==> src/rtl/rv_mul_pkg.sv <==
// Shared encodings for the digit-serial RV32M multiplier.
package rv_mul_pkg;

    typedef enum logic [1:0] {
        MUL_LO  = 2'b00,
        MUL_HSS = 2'b01,
        MUL_HSU = 2'b10,
        MUL_HUU = 2'b11
    } mul_op_e;

    typedef enum logic [1:0] {
        S_IDLE = 2'b00,
        S_CALC = 2'b01,
        S_FIX  = 2'b10,
        S_DONE = 2'b11
    } mul_state_e;

    // Digit index width; a single-digit configuration still needs a 1-bit index.
    function automatic int idx_w(input int ndig);
        return (ndig > 1) ? $clog2(ndig) : 1;
    endfunction

    function automatic logic a_is_signed(input logic [1:0] op);
        return (op == MUL_HSS) || (op == MUL_HSU);
    endfunction

    function automatic logic b_is_signed(input logic [1:0] op);
        return (op == MUL_HSS);
    endfunction

endpackage

==> src/rtl/rv_mul_pp.sv <==
// Digit select and shifted partial product for one (i, j) digit pair.
module rv_mul_pp
    import rv_mul_pkg::*;
#(
    parameter  int DPWIDTH = 32,
    parameter  int DIGIT   = 8,
    localparam int IW      = idx_w(DPWIDTH / DIGIT)
) (
    input  logic [DPWIDTH-1:0]   ma,
    input  logic [DPWIDTH-1:0]   mb,
    input  logic [IW-1:0]        i,
    input  logic [IW-1:0]        j,
    output logic [2*DPWIDTH-1:0] pp
);

    logic [DIGIT-1:0]   da;
    logic [DIGIT-1:0]   db;
    logic [2*DIGIT-1:0] prod;

    always_comb begin
        da   = ma[int'(i) * DIGIT +: DIGIT];
        db   = mb[int'(j) * DIGIT +: DIGIT];
        prod = {{DIGIT{1'b0}}, da} * {{DIGIT{1'b0}}, db};
        pp   = (2*DPWIDTH)'(prod) << (DIGIT * (int'(i) + int'(j)));
    end

endmodule

==> src/rtl/rv_mul_seq.sv <==
// Digit-serial RV32M multiplier (MUL/MULH/MULHSU/MULHU): magnitude multiply,
// one digit pair per cycle, sign fix-up at the end.
//
// state  | meaning
// S_IDLE | waiting for start; operands captured as magnitudes on start
// S_CALC | accumulate one digit-pair partial product per cycle
// S_FIX  | apply sign, select high/low half into result
// S_DONE | done pulse, result valid
module rv_mul_seq
    import rv_mul_pkg::*;
#(
    parameter int DPWIDTH = 32,
    parameter int DIGIT   = 8
) (
    input  logic               clk,
    input  logic               rst_n,
    input  logic               start,
    input  logic [1:0]         op,
    input  logic [DPWIDTH-1:0] opa,
    input  logic [DPWIDTH-1:0] opb,
    input  logic               abort,
    output logic               busy,
    output logic               done,
    output logic [DPWIDTH-1:0] result
);

    localparam int NDIG = DPWIDTH / DIGIT;
    localparam int IW   = idx_w(NDIG);
    localparam logic [IW-1:0] LAST = IW'(NDIG - 1);

    mul_state_e           state;
    mul_op_e              op_q;
    logic [DPWIDTH-1:0]   ma;
    logic [DPWIDTH-1:0]   mb;
    logic [IW-1:0]        i;
    logic [IW-1:0]        j;
    logic                 neg;
    logic [2*DPWIDTH-1:0] acc;
    logic [2*DPWIDTH-1:0] pp;
    logic [2*DPWIDTH-1:0] acc_fix;
    logic                 sa;
    logic                 sb;

    assign sa      = a_is_signed(op) & opa[DPWIDTH-1];
    assign sb      = b_is_signed(op) & opb[DPWIDTH-1];
    assign acc_fix = neg ? -acc : acc;

    rv_mul_pp #(.DPWIDTH(DPWIDTH), .DIGIT(DIGIT)) u_pp (
        .ma (ma),
        .mb (mb),
        .i  (i),
        .j  (j),
        .pp (pp)
    );

    always_ff @(posedge clk or negedge rst_n) begin
        if (!rst_n) begin
            state  <= S_IDLE;
            op_q   <= MUL_LO;
            ma     <= '0;
            mb     <= '0;
            i      <= '0;
            j      <= '0;
            neg    <= 1'b0;
            acc    <= '0;
            busy   <= 1'b0;
            done   <= 1'b0;
            result <= '0;
        end else begin
            done <= 1'b0;
            case (state)
                S_IDLE: begin
                    // start takes priority over a coincident abort
                    if (start) begin
                        ma    <= sa ? -opa : opa;
                        mb    <= sb ? -opb : opb;
                        neg   <= sa ^ sb;
                        op_q  <= mul_op_e'(op);
                        acc   <= '0;
                        i     <= '0;
                        j     <= '0;
                        busy  <= 1'b1;
                        state <= S_CALC;
                    end
                end
                S_CALC: begin
                    if (abort) begin
                        busy  <= 1'b0;
                        state <= S_IDLE;
                    end else begin
                        acc <= acc + pp;
                        if (j == LAST) begin
                            j <= '0;
                            if (i == LAST) begin
                                i     <= '0;
                                state <= S_FIX;
                            end else begin
                                i <= i + IW'(1);
                            end
                        end else begin
                            j <= j + IW'(1);
                        end
                    end
                end
                S_FIX: begin
                    if (abort) begin
                        busy  <= 1'b0;
                        state <= S_IDLE;
                    end else begin
                        acc    <= acc_fix;
                        result <= (op_q == MUL_LO) ? acc_fix[DPWIDTH-1:0]
                                                   : acc_fix[2*DPWIDTH-1:DPWIDTH];
                        done   <= 1'b1;
                        state  <= S_DONE;
                    end
                end
                S_DONE: begin
                    busy  <= 1'b0;
                    state <= S_IDLE;
                end
                default: begin
                    busy  <= 1'b0;
                    state <= S_IDLE;
                end
            endcase
        end
    end

endmodule
==> config.mk <==
export PLATFORM = ihp-sg13g2
export DESIGN_NAME = rv_mul_seq
export DESIGN_NICKNAME = d
export VERILOG_FILES = /design/src/rtl/rv_mul_pkg.sv /design/src/rtl/rv_mul_pp.sv /design/src/rtl/rv_mul_seq.sv
export SDC_FILE = /design/constraint.sdc
export NUM_CORES = 1
export LEC_CHECK = 0
export BUFFER_PORTS_ARGS = -buffer_cell sg13g2_buf_2
export CORE_UTILIZATION = 50
export CTS_CLUSTER_DIAMETER = 200
export DETAILED_ROUTE_END_ITERATION = 7
export PLACE_DENSITY = 0.67
export SETUP_SLACK_MARGIN = 0.1
export SLEW_MARGIN = 40
export SYNTH_ARGS = -nofsm -noshare
export SYNTH_HDL_FRONTEND = slang
export SYNTH_SLANG_ARGS = --single-unit
==> constraint.sdc <==
create_clock -name clk -period 8.3 [get_ports clk]
set_input_delay 1.66 -clock clk [delete_from_list [all_inputs] [get_ports clk]]
set_output_delay 1.66 -clock clk [all_outputs]
set_load 0.005 [all_outputs]
### Word-level counts from Yosys, hierarchy flattened

Cells that the tools add are included.
W data, S select, Z words.

| operators by class | value |
|---|---|
| bitwise logic cells | 4 |
| equality and inequality tests | 14 |
| multipliers | 1 |
| add/sub/neg operators | 7 |
| reductions and logical operators | 13 |
| mux-type cells | 27 |
| shift-type cells | 3 |

Operators with widths:

| kind | count |
|---|---|
| $mux W64 | 4 |
| $pmux W64 S3 | 1 |
| $mux W32 | 3 |
| $add A64 B64 Y64 | 1 |
| $neg A32 Y32 | 2 |
| $neg A64 Y64 | 1 |
| $shiftx A32 B6 Y8 | 2 |
| $shl A16 B32 Y64 | 1 |
| $mux W2 | 11 |
| $mul A8 B8 Y16 | 1 |
| $eq A2 B2 Y1 const B | 5 |
| $ne A2 B2 Y1 const B | 4 |
| $pmux W2 S2 | 2 |
| $pmux W2 S4 | 1 |
| $reduce_and A4 Y1 | 2 |
| $ne A3 B3 Y1 const B | 2 |
| $reduce_and A2 Y1 | 3 |
| $reduce_and A3 Y1 | 2 |
| $add A2 B1 Y2 const B | 2 |
| $eq A2 B1 Y1 const B | 2 |
| $logic_not A2 Y1 | 2 |
| $mux W1 | 4 |
| $add A2 B2 Y3 | 1 |
| $pmux W1 S3 | 1 |
| other kinds (8) | 9 |

| word-level totals | value |
|---|---|
| output and inout bits | 34 |
| input bits | 70 |
| flip-flop bits (word level) | 171 |
| word-level logic and storage cells | 80 |

### Longest topological paths before layout

Gate-level depths: netlist of the first run.

| depth | value |
|---|---|
| word-level depth | 6 |
| gate-level depth with buffers | 46 |
| mapped depth without buffers | 33 |

### Hierarchy

A second synthesis of the first run with hierarchy kept.

| unflattened totals | value |
|---|---|
| cells, all modules | 2771 |
| area total of the unflattened synthesis | 34581.4 µm² |

By module, submodules not included:

| module | cells an instance | times used | sequential area each (µm²) | area each (µm²) |
|---|---|---|---|---|
| rv_mul_seq | 2040 | 1 | 8377.1 | 26892.7 |
| rv_mul_pp | 731 | 1 | 0.0 | 7688.7 |

### Worst setup path after synthesis of the first run

Ideal clock, no wire load.

| timing | value |
|---|---|
| path kind | flip-flop to flip-flop |
| from | reg i[0] |
| to | reg acc[54] |
| library setup time | 0.119 ns |
| slack | 2.963 ns |
| required time | 8.181 ns |
| clock period less this slack | 5.337 ns |
| path buffers | 11 |
| data arrival time | 5.218 ns |
| cell stages (with the launch flop) | 45 |
| cells stage by stage | dfrbpq_1 > buf_8 > buf_16 > mux4_1 > buf_4 > nand2_1 > xor2_1 > xnor2_1 > xnor2_1 > or3_1 > buf_8 > a221oi_1 > nor4_2 > a21oi_2 > or3_1 > buf_4 > a221oi_1 > buf_4 > (+9 left out) > buf_4 > nand4_1 > nand4_1 > buf_4 > a221oi_1 > nor4_2 > o21ai_1 > a21oi_2 > o21ai_1 > a21o_1 > a21o_2 > buf_8 > nor2_1 > o21ai_1 > a21oi_1 > xnor2_1 > mux2_1 > a21o_1 |

| on the way | value |
|---|---|
| longest elaborated chain between the ends | 6 |
| elaborated cells between the ends (all ways) | 7 |
| those cells by class | 2 x add/sub; 1 x mul; 2 x shift; 2 x mux |

RTL lines:

| what | RTL line | text |
|---|---|---|
| from (decl) | rv_mul_seq.sv:35 | `logic [IW-1:0] i;` |
| from (signal assigned) | rv_mul_seq.sv:98 | `i <= i + IW'(1);` |
| $shiftx A32 B6 Y8 | rv_mul_pp.sv:21 | `da = ma[int'(i) * DIGIT +: DIGIT];` |
| $mul A8 B8 Y16 | rv_mul_pp.sv:23 | `prod = {{DIGIT{1'b0}}, da} * {{DIGIT{1'b0}}, db};` |
| $shl A16 B32 Y64 (*) | rv_mul_pp.sv:24 | `pp = (2*DPWIDTH)'(prod) << (DIGIT * (int'(i) + int'(j)));` |
| $add A64 B64 Y64 (*) | rv_mul_seq.sv:91 | `acc <= acc + pp;` |
| $mux W64 (*) | rv_mul_seq.sv:87 | `if (abort) begin` |
| $pmux W64 S3 (*) | rv_mul_seq.sv:71 | `case (state)` |
| to (signal assigned) | rv_mul_seq.sv:91 |  |
| to (signal assigned) | rv_mul_seq.sv:110 | `acc <= acc_fix;` |
| to (decl) | rv_mul_seq.sv:38 | `logic [2*DPWIDTH-1:0] acc;` |

Mark *: on every way between the ends. The rest lies on a longest branch, timed or not. The select of a mux whose other input is x is not followed.
A chain may end at the register's enable or synchronous reset.

### Final worst setup path of the first run

| timing | value |
|---|---|
| from | reg j[0] |
| to | reg acc[60] |

| on the way | value |
|---|---|
| longest elaborated chain between the ends | 6 |
| elaborated cells between the ends (all ways) | 7 |
| those cells by class | 2 x add/sub; 1 x mul; 2 x shift; 2 x mux |

RTL lines:

| what | RTL line | text |
|---|---|---|
| from (decl) | rv_mul_seq.sv:36 | `logic [IW-1:0] j;` |
| from (signal assigned) | rv_mul_seq.sv:101 | `j <= j + IW'(1);` |
| $shiftx A32 B6 Y8 | rv_mul_pp.sv:22 | `db = mb[int'(j) * DIGIT +: DIGIT];` |
| $mul A8 B8 Y16 | rv_mul_pp.sv:23 |  |
| $shl A16 B32 Y64 (*) | rv_mul_pp.sv:24 |  |
| $add A64 B64 Y64 (*) | rv_mul_seq.sv:91 |  |
| $mux W64 (*) | rv_mul_seq.sv:87 |  |
| $pmux W64 S3 (*) | rv_mul_seq.sv:71 |  |

Marks and branches as above.

==> results of run 1 <==
## power by group through the flow
stage	clock, mW	sequential [mW]	combinational [mW]
after detailed placement	0	1.48	4.07
final	0.870	1.47	4.16
after global placement	0	1.47	3.97
after global routing	0.915	1.49	4.55
after floorplan	0	1.39	3.41
after CTS	0.874	1.47	4.09
## stage by stage
step | hold WS (ns) | setup WS (ns) | instance area (um^2)
after floorplan | 0.262 | 2.96 | 35300
after detailed placement | 0.275 | 1.14 | 34800
after global placement | 0.274 | 1.53 | 34800
after CTS | 0.281 | 1.13 | 36400
after global routing | 0.294 | 0.403 | 36400
final | 0.277 | 1.02 | 36400
## metal layers
metal   routed length (um)  share of wire  global-route usage
Metal5                  89         0.0010                   0
Metal4                6860          0.080              0.0138
Metal3               37700           0.44               0.193
Metal2               41200           0.48               0.295
## placed cells by master, fill, tap and decap left out, types with 16 or more instances in the layout
cell type and instances:
mux4_1 16, nor3_1 76, nand2b_1 66, xnor2_1 189, nand2_1 431, and2_1 60, buf_8 33, nand3b_1 18
or2_1 40, nor2b_1 31, dfrbpq_1 171, nand3_1 63, a221oi_1 37, a21o_1 73, inv_1 88, nor2_1 254
buf_1 235, a22oi_1 69, o21ai_1 426, xor2_1 98, a21oi_1 199, mux2_1 38, buf_16 16, buf_2 103
nor4_1 17, nand4_1 40
## registers in the layout, indices dropped and copies added, names as in the netlist
name	cells
state	2
acc	64
result	32
ma	32
mb	32
done	1
busy	1
i	2
neg	1
op_q	2
j	2
## worst paths after layout
kind,depth (start not counted),endpoint,slack [ns]
worst max register to register,39,acc[60]$_DFFE_PN0P_,1.02
worst max-delay path,39,acc[60]$_DFFE_PN0P_,1.02
min in group asynchronous,1,ma[12]$_DFFE_PN0P_,1.47
worst min register to register,2,result[15]$_DFFE_PN0P_,0.28
worst min-delay path,2,result[15]$_DFFE_PN0P_,0.28
max in group asynchronous,7,acc[47]$_DFFE_PN0P_,5.42
## worst max-delay path: cells and delay by family, from the launching register on
family	cells	cell delay (ns)
multiplexers	2	0.44
buffers and inverters	6	1.20
AO/OA/AOI/OAI	15	2.49
flip-flops	1	0.27
XOR/XNOR	2	0.23
AND/OR/NAND/NOR	14	2.49
## area by class of cell
class                      instances  area [um^2]  area share
clock buffer                      49         1500      0.0413
clock inverter                    11         59.9     0.00164
sequential                       171         8380       0.230
multi-input combinational       2326        23400       0.643
inverter                          77          419      0.0115
timing repair buffer             338         2640      0.0725
## cells by family after synthesis
group	count (synthesis)	synth area share
xor gates and xnor gates	287	0.118
buffers and inverters	420	0.0984
AOI/OAI and AO/OA	813	0.227
DFF	171	0.238
muxes	55	0.0374
and+or+nand+nor	1171	0.281
==> impl_metrics.csv, run 1 <==
group,metric,value,unit
outcome,status,"complete, but fails checks",
outcome,violations,"max-fanout violations",
cts,insertion_delay,0.39,ns
cts,ctsLongestPathBuffers,3,
routing,routedWlPerCell,28.9,um
cts,ctsHoldBuffers,0,
floorplanning,ios,104,
cells_and_area,layout-drive-gt1-share,0.0616,
sta,period_needed,7.28,ns
worst_setup_path,slowest_delay,0.35,ns
cells_and_area,nets,3033,
sta,drv_fanout,1,
synthesis,synth_common_cells,"431 x nand2_1, 426 x o21ai_1, 256 x buf_1",
synthesis,syn_area,0.0353,mm^2
worst_setup_path,cp_common_cell,"buf_1",
sta,grt_setup_unrepaired,"no",
floorplanning,die_w,301,um
pwr,clock_power_share,0.134,
routing,vias_per_cell,6.89,
flow_run,drv_cap,0,
synthesis,synth_top_area_share,0.238,
sta,slew_viol_final,0,
place,io_buffer_count,103,
worst_setup_path,cp_max_fo,8,
sta,setup_viol,0,
sta,finalClockSkew,0.0131,ns
cts,cts_setup_buffers,0,
pwr,power_density,178,mW/mm^2
synthesis,avgSynthCellArea,12.1,um^2
global_routing,antenna_found_initial,0,
worst_setup_path,r2r_start,"j[0]$_DFFE_PN0P_",
cells_and_area,area_growth,3.27,%
worst_setup_path,startpoint,"j[0]$_DFFE_PN0P_",
place,hpwl,70.5,mm
pwr,seqPwrFrac,0.226,
min_path,hold_start,"result[15]$_DFFE_PN0P_",
routing,drc,0,
sta,slew-limit-headroom,0.724,
cts,cts_tree,"built",
synthesis,yosysWarnings,1,
pwr,ir_drop,7.22,mV
cells_and_area,fill_cells,4125,
pwr,intPower,3.35,mW
sta,fmax,137,MHz
place,gp_congestion,0.570,
synthesis,ys_top_cells_by_area,"dfrbpq_1 24%, o21ai_1 11%, nand2_1 8.9%",
global_routing,grt_pass1_wl,132,mm
synthesis,synth_cells,2917,
pwr,p_switching,3.14,mW
synthesis,synthMostInstantiatedCell,"nand2_1",
global_routing,gr-usage-all-layers,0.123,
floorplanning,tap_cells,0,
global_routing,grt_pass1_vias,19500,
pwr,p_leak,2200,nW
synthesis,synth_top_cell_by_area,"dfrbpq_1",
routing,vias,20500,
sta,worstMarginPinSlew,0.693,ns
worst_setup_path,critPathArrivalTime,7.55,ns
floorplanning,placementRows,69,
floorplanning,dieArea,0.0903,mm^2
routing,first_pass_iters,5,
cts,clockRootBuffer,"buf_8",
cts,cts_sinks,171,
sta,finalHoldViolations,0,
cells_and_area,final_cells,2972,
worst_setup_path,endpoint_kind,"flop",
cts,htree_levels,5,
worst_setup_path,critPathSlowestCell,"a221oi_1",
routing,ant_nets,0,
cells_and_area,n_antenna_cell,0,
synthesis,synthFlopType,"dfrbpq_1",
floorplanning,core,0.0691,mm^2
routing,wl,85.8,mm
routing,drt_iter0_drc,1528,
worst_setup_path,crit_required,8.57,ns
synthesis,synth_cell_types,40,
sta,period_share,0.877,
synthesis,ys_seq_area_frac,0.238,
cts,cts_buffers,49,
pwr,power_frac_comb,0.640,
worst_setup_path,start_kind,"flop",
pwr,finalPower,6.49,mW
floorplanning,initial_core_util,0.510,
pwr,p_sw_frac,0.484,
cells_and_area,fin_util,0.527,
synthesis,syn-num-nets,2987,
global_routing,grt_max_degree,17,
global_routing,grt_overflow,0,
worst_setup_path,crit_type,"reg -> reg",
sta,tns,0,ns
cts,clk_pin_slew_worst_paths,0.03,ns
place,dp_cells,2912,
synthesis,ys_seq_elements,171,
min_path,hold_class,"reg -> reg",
floorplanning,die_y,301,um
cts,cts.repair.resized,0,
Note: power is estimated with default switching activity, not from simulation.
==> inputs of run 2 (changes only) <==
Settings changed: CTS_BUF_LIST from default to sg13g2_buf_4.
==> impl_metrics.csv, run 2 (synthesized netlist as in run 1, its figures left out) <==
group,metric,value,unit
outcome,status,"complete, but fails checks",
outcome,violations,"max-fanout violations",
sta,finalClockSkew,0.0190,ns
routing,drc,0,
cells_and_area,seqCellArea,0.00838,mm^2
global_routing,grt_overflow,0,
cells_and_area,n_antenna_cell,0,
floorplanning,placementRows,69,
pwr,power_density,170,mW/mm^2
sta,period_share,0.878,
routing,drt_iter0_drc,1523,
cells_and_area,final_cells,2972,
pwr,finalPower,6.07,mW
cts,htree_levels,5,
place,hpwl,70.5,mm
floorplanning,initial_core_util,0.510,
sta,period_needed,7.29,ns
worst_setup_path,cp_common_cell,"buf_1",
worst_setup_path,crit_family,"compound AO/OA/AOI/OAI gates",
floorplanning,die_y,301,um
routing,ant_nets,0,
cells_and_area,area_growth,1.02,%
flow_run,drv_cap,0,
pwr,p_leak,2220,nW
cts,cts_tree,"built",
sta,fmax,137,MHz
global_routing,grt_pass1_wl,131,mm
cts,insertion_delay,0.44,ns
floorplanning,dieArea,0.0903,mm^2
worst_setup_path,reg2reg_slack,1.01,ns
floorplanning,core,0.0691,mm^2
sta,setup_viol,0,
cts,clk_pin_slew_worst_paths,0.04,ns
pwr,ir_drop,7.19,mV
cts,cts.repair.resized,0,
routing,first_pass_iters,7,
routing,wl,85.6,mm
routing,routedWlPerCell,28.8,um
worst_setup_path,crit_type,"reg -> reg",
sta,slew-limit-headroom,0.751,
cells_and_area,top_register,"acc",
routing,wl_metal3,37.6,mm
cells_and_area,nets,3033,
worst_setup_path,crit_buf_inv,6,
global_routing,grt_pass1_vias,19500,
cells_and_area,fill_cells,4181,
routing,vias,20500,
cts,ctsLongestPathBuffers,3,
global_routing,antenna_found_initial,0,
cells_and_area,final_common_cell,"nand2_1",
worst_setup_path,crit_required,8.62,ns
cells_and_area,largest_reg_flops,64,
cts,cts_setup_buffers,0,
global_routing,grt_max_degree,17,
place,io_buffer_count,103,
floorplanning,die_w,301,um
sta,worstMarginPinSlew,0.625,ns
floorplanning,ios,104,
sta,whs,0.281,ns
routing,metal4_length,7.12,mm
worst_setup_path,critPathSlowestCell,"a221oi_1",
place,dp_cells,2912,
global_routing,gr-usage-all-layers,0.122,
sta,tns,0,ns
worst_setup_path,start_kind,"flop",
cells_and_area,final_cell_mix,"431 x nand2_1, 426 x o21ai_1, 254 x nor2_1, 235 x buf_1, 199 x a21oi_1",
worst_setup_path,critPathArrivalTime,7.60,ns
worst_setup_path,endpoint_kind,"flop",
sta,grt_setup_unrepaired,"no",
cts,clockRootBuffer,"buf_4",
worst_setup_path,slowest_delay,0.35,ns
sta,drv_fanout,1,
worst_setup_path,cp_max_fo,8,
routing,wl_metal2,40.7,mm
cells_and_area,multi_input_area,0.0234,mm^2
cells_and_area,layout-drive-gt1-share,0.0616,
sta,slew_viol_final,0,
cts,ctsHoldBuffers,0,
place,gp_congestion,0.570,
sta,finalHoldViolations,0,
cts,cts_buffers,49,
min_path,hold_class,"reg -> reg",
routing,vias_per_cell,6.91,
cts,cts_sinks,171,
floorplanning,tap_cells,0,
-- run 2: cell count changes in the layout (fill, tap and decap cells not counted) --
cell / delta
buf_16: -16
buf_4: +49
buf_8: -33
-- run 2: through the flow --
| step | cell area (um^2) | util | worst slack [ns] |
|---|---|---|---|
| after CTS | 35600 | 0.515 | 1.13 |
| after global routing | 35600 | 0.515 | 0.403 |
| after global placement | 34800 | 0.504 | 1.53 |
| after detailed placement | 34800 | 0.504 | 1.14 |
| final | 35600 | 0.515 | 1.01 |
| after floorplan | 35300 | - | 2.96 |
-- run 2: tightest hold or removal path, delay by kind of cell (launching register included) --
kind,cells,cell delay [ns]
AOI/OAI and AO/OA,1,0.04
DFF,1,0.18
and+or+nand+nor,1,0.03
-- run 2: where the power goes --
group          internal (mW)  switching, mW
logic                   1.42           2.74
registers               1.35          0.118
clock network          0.220          0.222
total                   2.99           3.08
-- run 2: final timing paths --
| kind | startpoint | end | depth (start not counted) |
|---|---|---|---|
| setup / recovery | j[0]$_DFFE_PN0P_ | acc[60]$_DFFE_PN0P_ | 39 |
| setup reg to reg | j[0]$_DFFE_PN0P_ | acc[60]$_DFFE_PN0P_ | 39 |
| hold / removal | result[15]$_DFFE_PN0P_ | result[15]$_DFFE_PN0P_ | 2 |
| max in group asynchronous | rst_n | result[11]$_DFFE_PN0P_ | 7 |
| hold reg to reg | result[15]$_DFFE_PN0P_ | result[15]$_DFFE_PN0P_ | 2 |
| min in group asynchronous | rst_n | ma[17]$_DFFE_PN0P_ | 1 |
-- run 2: layer usage --
| metal | GRT usage | share of wire | vias up |
|---|---|---|---|
| Metal5 | 0 | 0.0015 | - |
| Metal2 | 0.293 | 0.48 | 9506 |
| Metal1 | - | - | 10100 |
| Metal4 | 0.0136 | 0.083 | 21 |
| Metal3 | 0.192 | 0.44 | 918 |
-- run 2: area by class of cell --
class | instances | share of cell area
clock buffers | 49 | 0.0200
clock inverters | 11 | 0.00168
inverters | 77 | 0.0118
multi-input cells | 2326 | 0.657
flip-flops and latches | 171 | 0.235
repair buffers | 338 | 0.0741
==> inputs of run 3 (changes only) <==
Settings changed: CORE_ASPECT_RATIO from default to 0.8.
==> impl_metrics.csv, run 3 (synthesized netlist as in run 1, its figures left out) <==
group,metric,value,unit
cts,cts_tree,"built",
routing,wl_metal2,39.3,mm
worst_setup_path,start_kind,"flop",
flow_run,drv_cap,0,
routing,drc,0,
sta,drv_fanout,1,
cts,cts_sinks,171,
place,gp_congestion,0.571,
sta,setup_viol,0,
floorplanning,initial_core_util,0.508,
floorplanning,die_w,332,um
global_routing,grt_max_degree,17,
outcome,violations,"max-fanout violations",
worst_setup_path,critPathSlowestCell,"mux4_1",
cts,clockRootBuffer,"buf_4",
pwr,p_leak,2220,nW
sta,period_needed,7.33,ns
cts,htree_levels,5,
worst_setup_path,cp_common_cell,"buf_1",
sta,grt_setup_unrepaired,"no",
floorplanning,placementRows,62,
sta,fin_ws,0.970,ns
cells_and_area,final_cells,2966,
cells_and_area,n_antenna_cell,0,
place,hpwl,74.0,mm
pwr,power_frac_comb,0.690,
pwr,p_switching,3.19,mW
worst_setup_path,crit_type,"reg -> reg",
cts,clk_pin_slew_worst_paths,0.05,ns
floorplanning,tap_cells,0,
place,io_buffer_count,103,
routing,wl,89.7,mm
routing,routedWlPerCell,30.3,um
place,dp_cells,2906,
cells_and_area,final_common_cell,"nand2_1",
global_routing,grt_pass1_wl,137,mm
floorplanning,die_y,272,um
cts,cts.repair.resized,0,
floorplanning,ios,104,
cells_and_area,fin_util,0.512,
pwr,intPower,2.99,mW
pwr,ir_drop,9.53,mV
min_path,hold_class,"reg -> reg",
floorplanning,core,0.0694,mm^2
cells_and_area,layout-drive-gt1-share,0.0617,
cells_and_area,largest_reg_flops,64,
routing,vias,20500,
routing,first_pass_iters,5,
sta,worstMarginPinSlew,1.05,ns
pwr,power_density,174,mW/mm^2
cts,ctsLongestPathBuffers,3,
sta,slew_viol_final,0,
routing,maxUsedRoutingLayer,"Metal5",
routing,wl_metal3,44.9,mm
sta,fmax,136,MHz
worst_setup_path,endpoint_kind,"flop",
pwr,seqPwrFrac,0.237,
cells_and_area,top_register,"acc",
cells_and_area,nets,3027,
routing,metal4_length,4.47,mm
sta,finalClockSkew,0.0338,ns
cells_and_area,final_cell_mix,"431 x nand2_1, 426 x o21ai_1, 254 x nor2_1, 229 x buf_1, 199 x a21oi_1",
global_routing,grt_overflow,0,
cts,cts_buffers,49,
sta,finalHoldViolations,0,
sta,slew-limit-headroom,0.582,
routing,vias_per_cell,6.90,
cells_and_area,area_growth,0.901,%
pwr,clock_power_share,0.073,
cts,ctsHoldBuffers,0,
global_routing,gr-usage-all-layers,0.128,
pwr,finalPower,6.18,mW
worst_setup_path,slowest_delay,0.34,ns
sta,tns,0,ns
worst_setup_path,reg2reg_slack,0.97,ns
cts,cts_setup_buffers,0,
cts,insertion_delay,0.45,ns
global_routing,antenna_found_initial,0,
floorplanning,dieArea,0.0904,mm^2
global_routing,grt_pass1_vias,20100,
routing,drt_iter0_drc,1420,
sta,period_share,0.883,
worst_setup_path,crit_required,8.61,ns
worst_setup_path,critPathArrivalTime,7.64,ns
place,dp_slack,1.17,ns
routing,ant_nets,0,
worst_setup_path,cp_max_fo,8,
outcome,status,"complete, but fails checks",
pwr,p_sw_frac,0.516,
[run 3: worst paths after layout]
| kind | start | end | cells after the start |
|---|---|---|---|
| min reg2reg | ma[13]$_DFFE_PN0P_ | ma[13]$_DFFE_PN0P_ | 2 |
| max in group asynchronous | rst_n | mb[1]$_DFFE_PN0P_ | 5 |
| max | i[0]$_DFFE_PN0P_ | acc[60]$_DFFE_PN0P_ | 38 |
| min | ma[13]$_DFFE_PN0P_ | ma[13]$_DFFE_PN0P_ | 2 |
| min in group asynchronous | rst_n | acc[55]$_DFFE_PN0P_ | 2 |
| max reg2reg | i[0]$_DFFE_PN0P_ | acc[60]$_DFFE_PN0P_ | 38 |
[run 3: per-stage QoR]
stage | hold slack (ns) | area, um^2
2_1_floorplan | 0.262 | 35300
3_3_place_gp | 0.275 | 34800
3_5_place_dp | 0.277 | 34800
4_1_cts | 0.289 | 35600
5_1_grt | 0.302 | 35600
6_report | 0.285 | 35600
[run 3: cell type report]
type,count,area [um^2]
fill,4328,33800
multi-input combinational,2326,23400
sequential,171,8380
timing repair buffer,332,2600
clock buffer,49,711
inverter,77,419
clock inverter,11,59.9
[run 3: power groups by stage]
stage | clock, mW | sequential, mW | combinational, mW
2_1_floorplan | 0 | 1.39 | 3.41
3_3_place_gp | 0 | 1.47 | 4.04
3_5_place_dp | 0 | 1.48 | 4.14
4_1_cts | 0.452 | 1.46 | 4.16
5_1_grt | 0.491 | 1.48 | 4.64
6_report | 0.453 | 1.46 | 4.26
[run 3: critical path, delay by kind of cell, from the launching register on]
| kind | cells | cell delay [ns] |
|---|---|---|
| AO/OA/AOI/OAI | 18 | 3.14 |
| AND/OR/NAND/NOR | 11 | 1.90 |
| buffers and inverters | 5 | 1.09 |
| multiplexers | 3 | 0.67 |
| flip-flops | 1 | 0.30 |
| XOR/XNOR | 1 | 0.10 |
[run 3: layer usage]
metal / vias to the layer above / global-route usage
Metal5: - / 0.00394
Metal4: 55 / 0.00244
Metal3: 835 / 0.232
Metal2: 9507 / 0.279
Metal1: 10100 / -
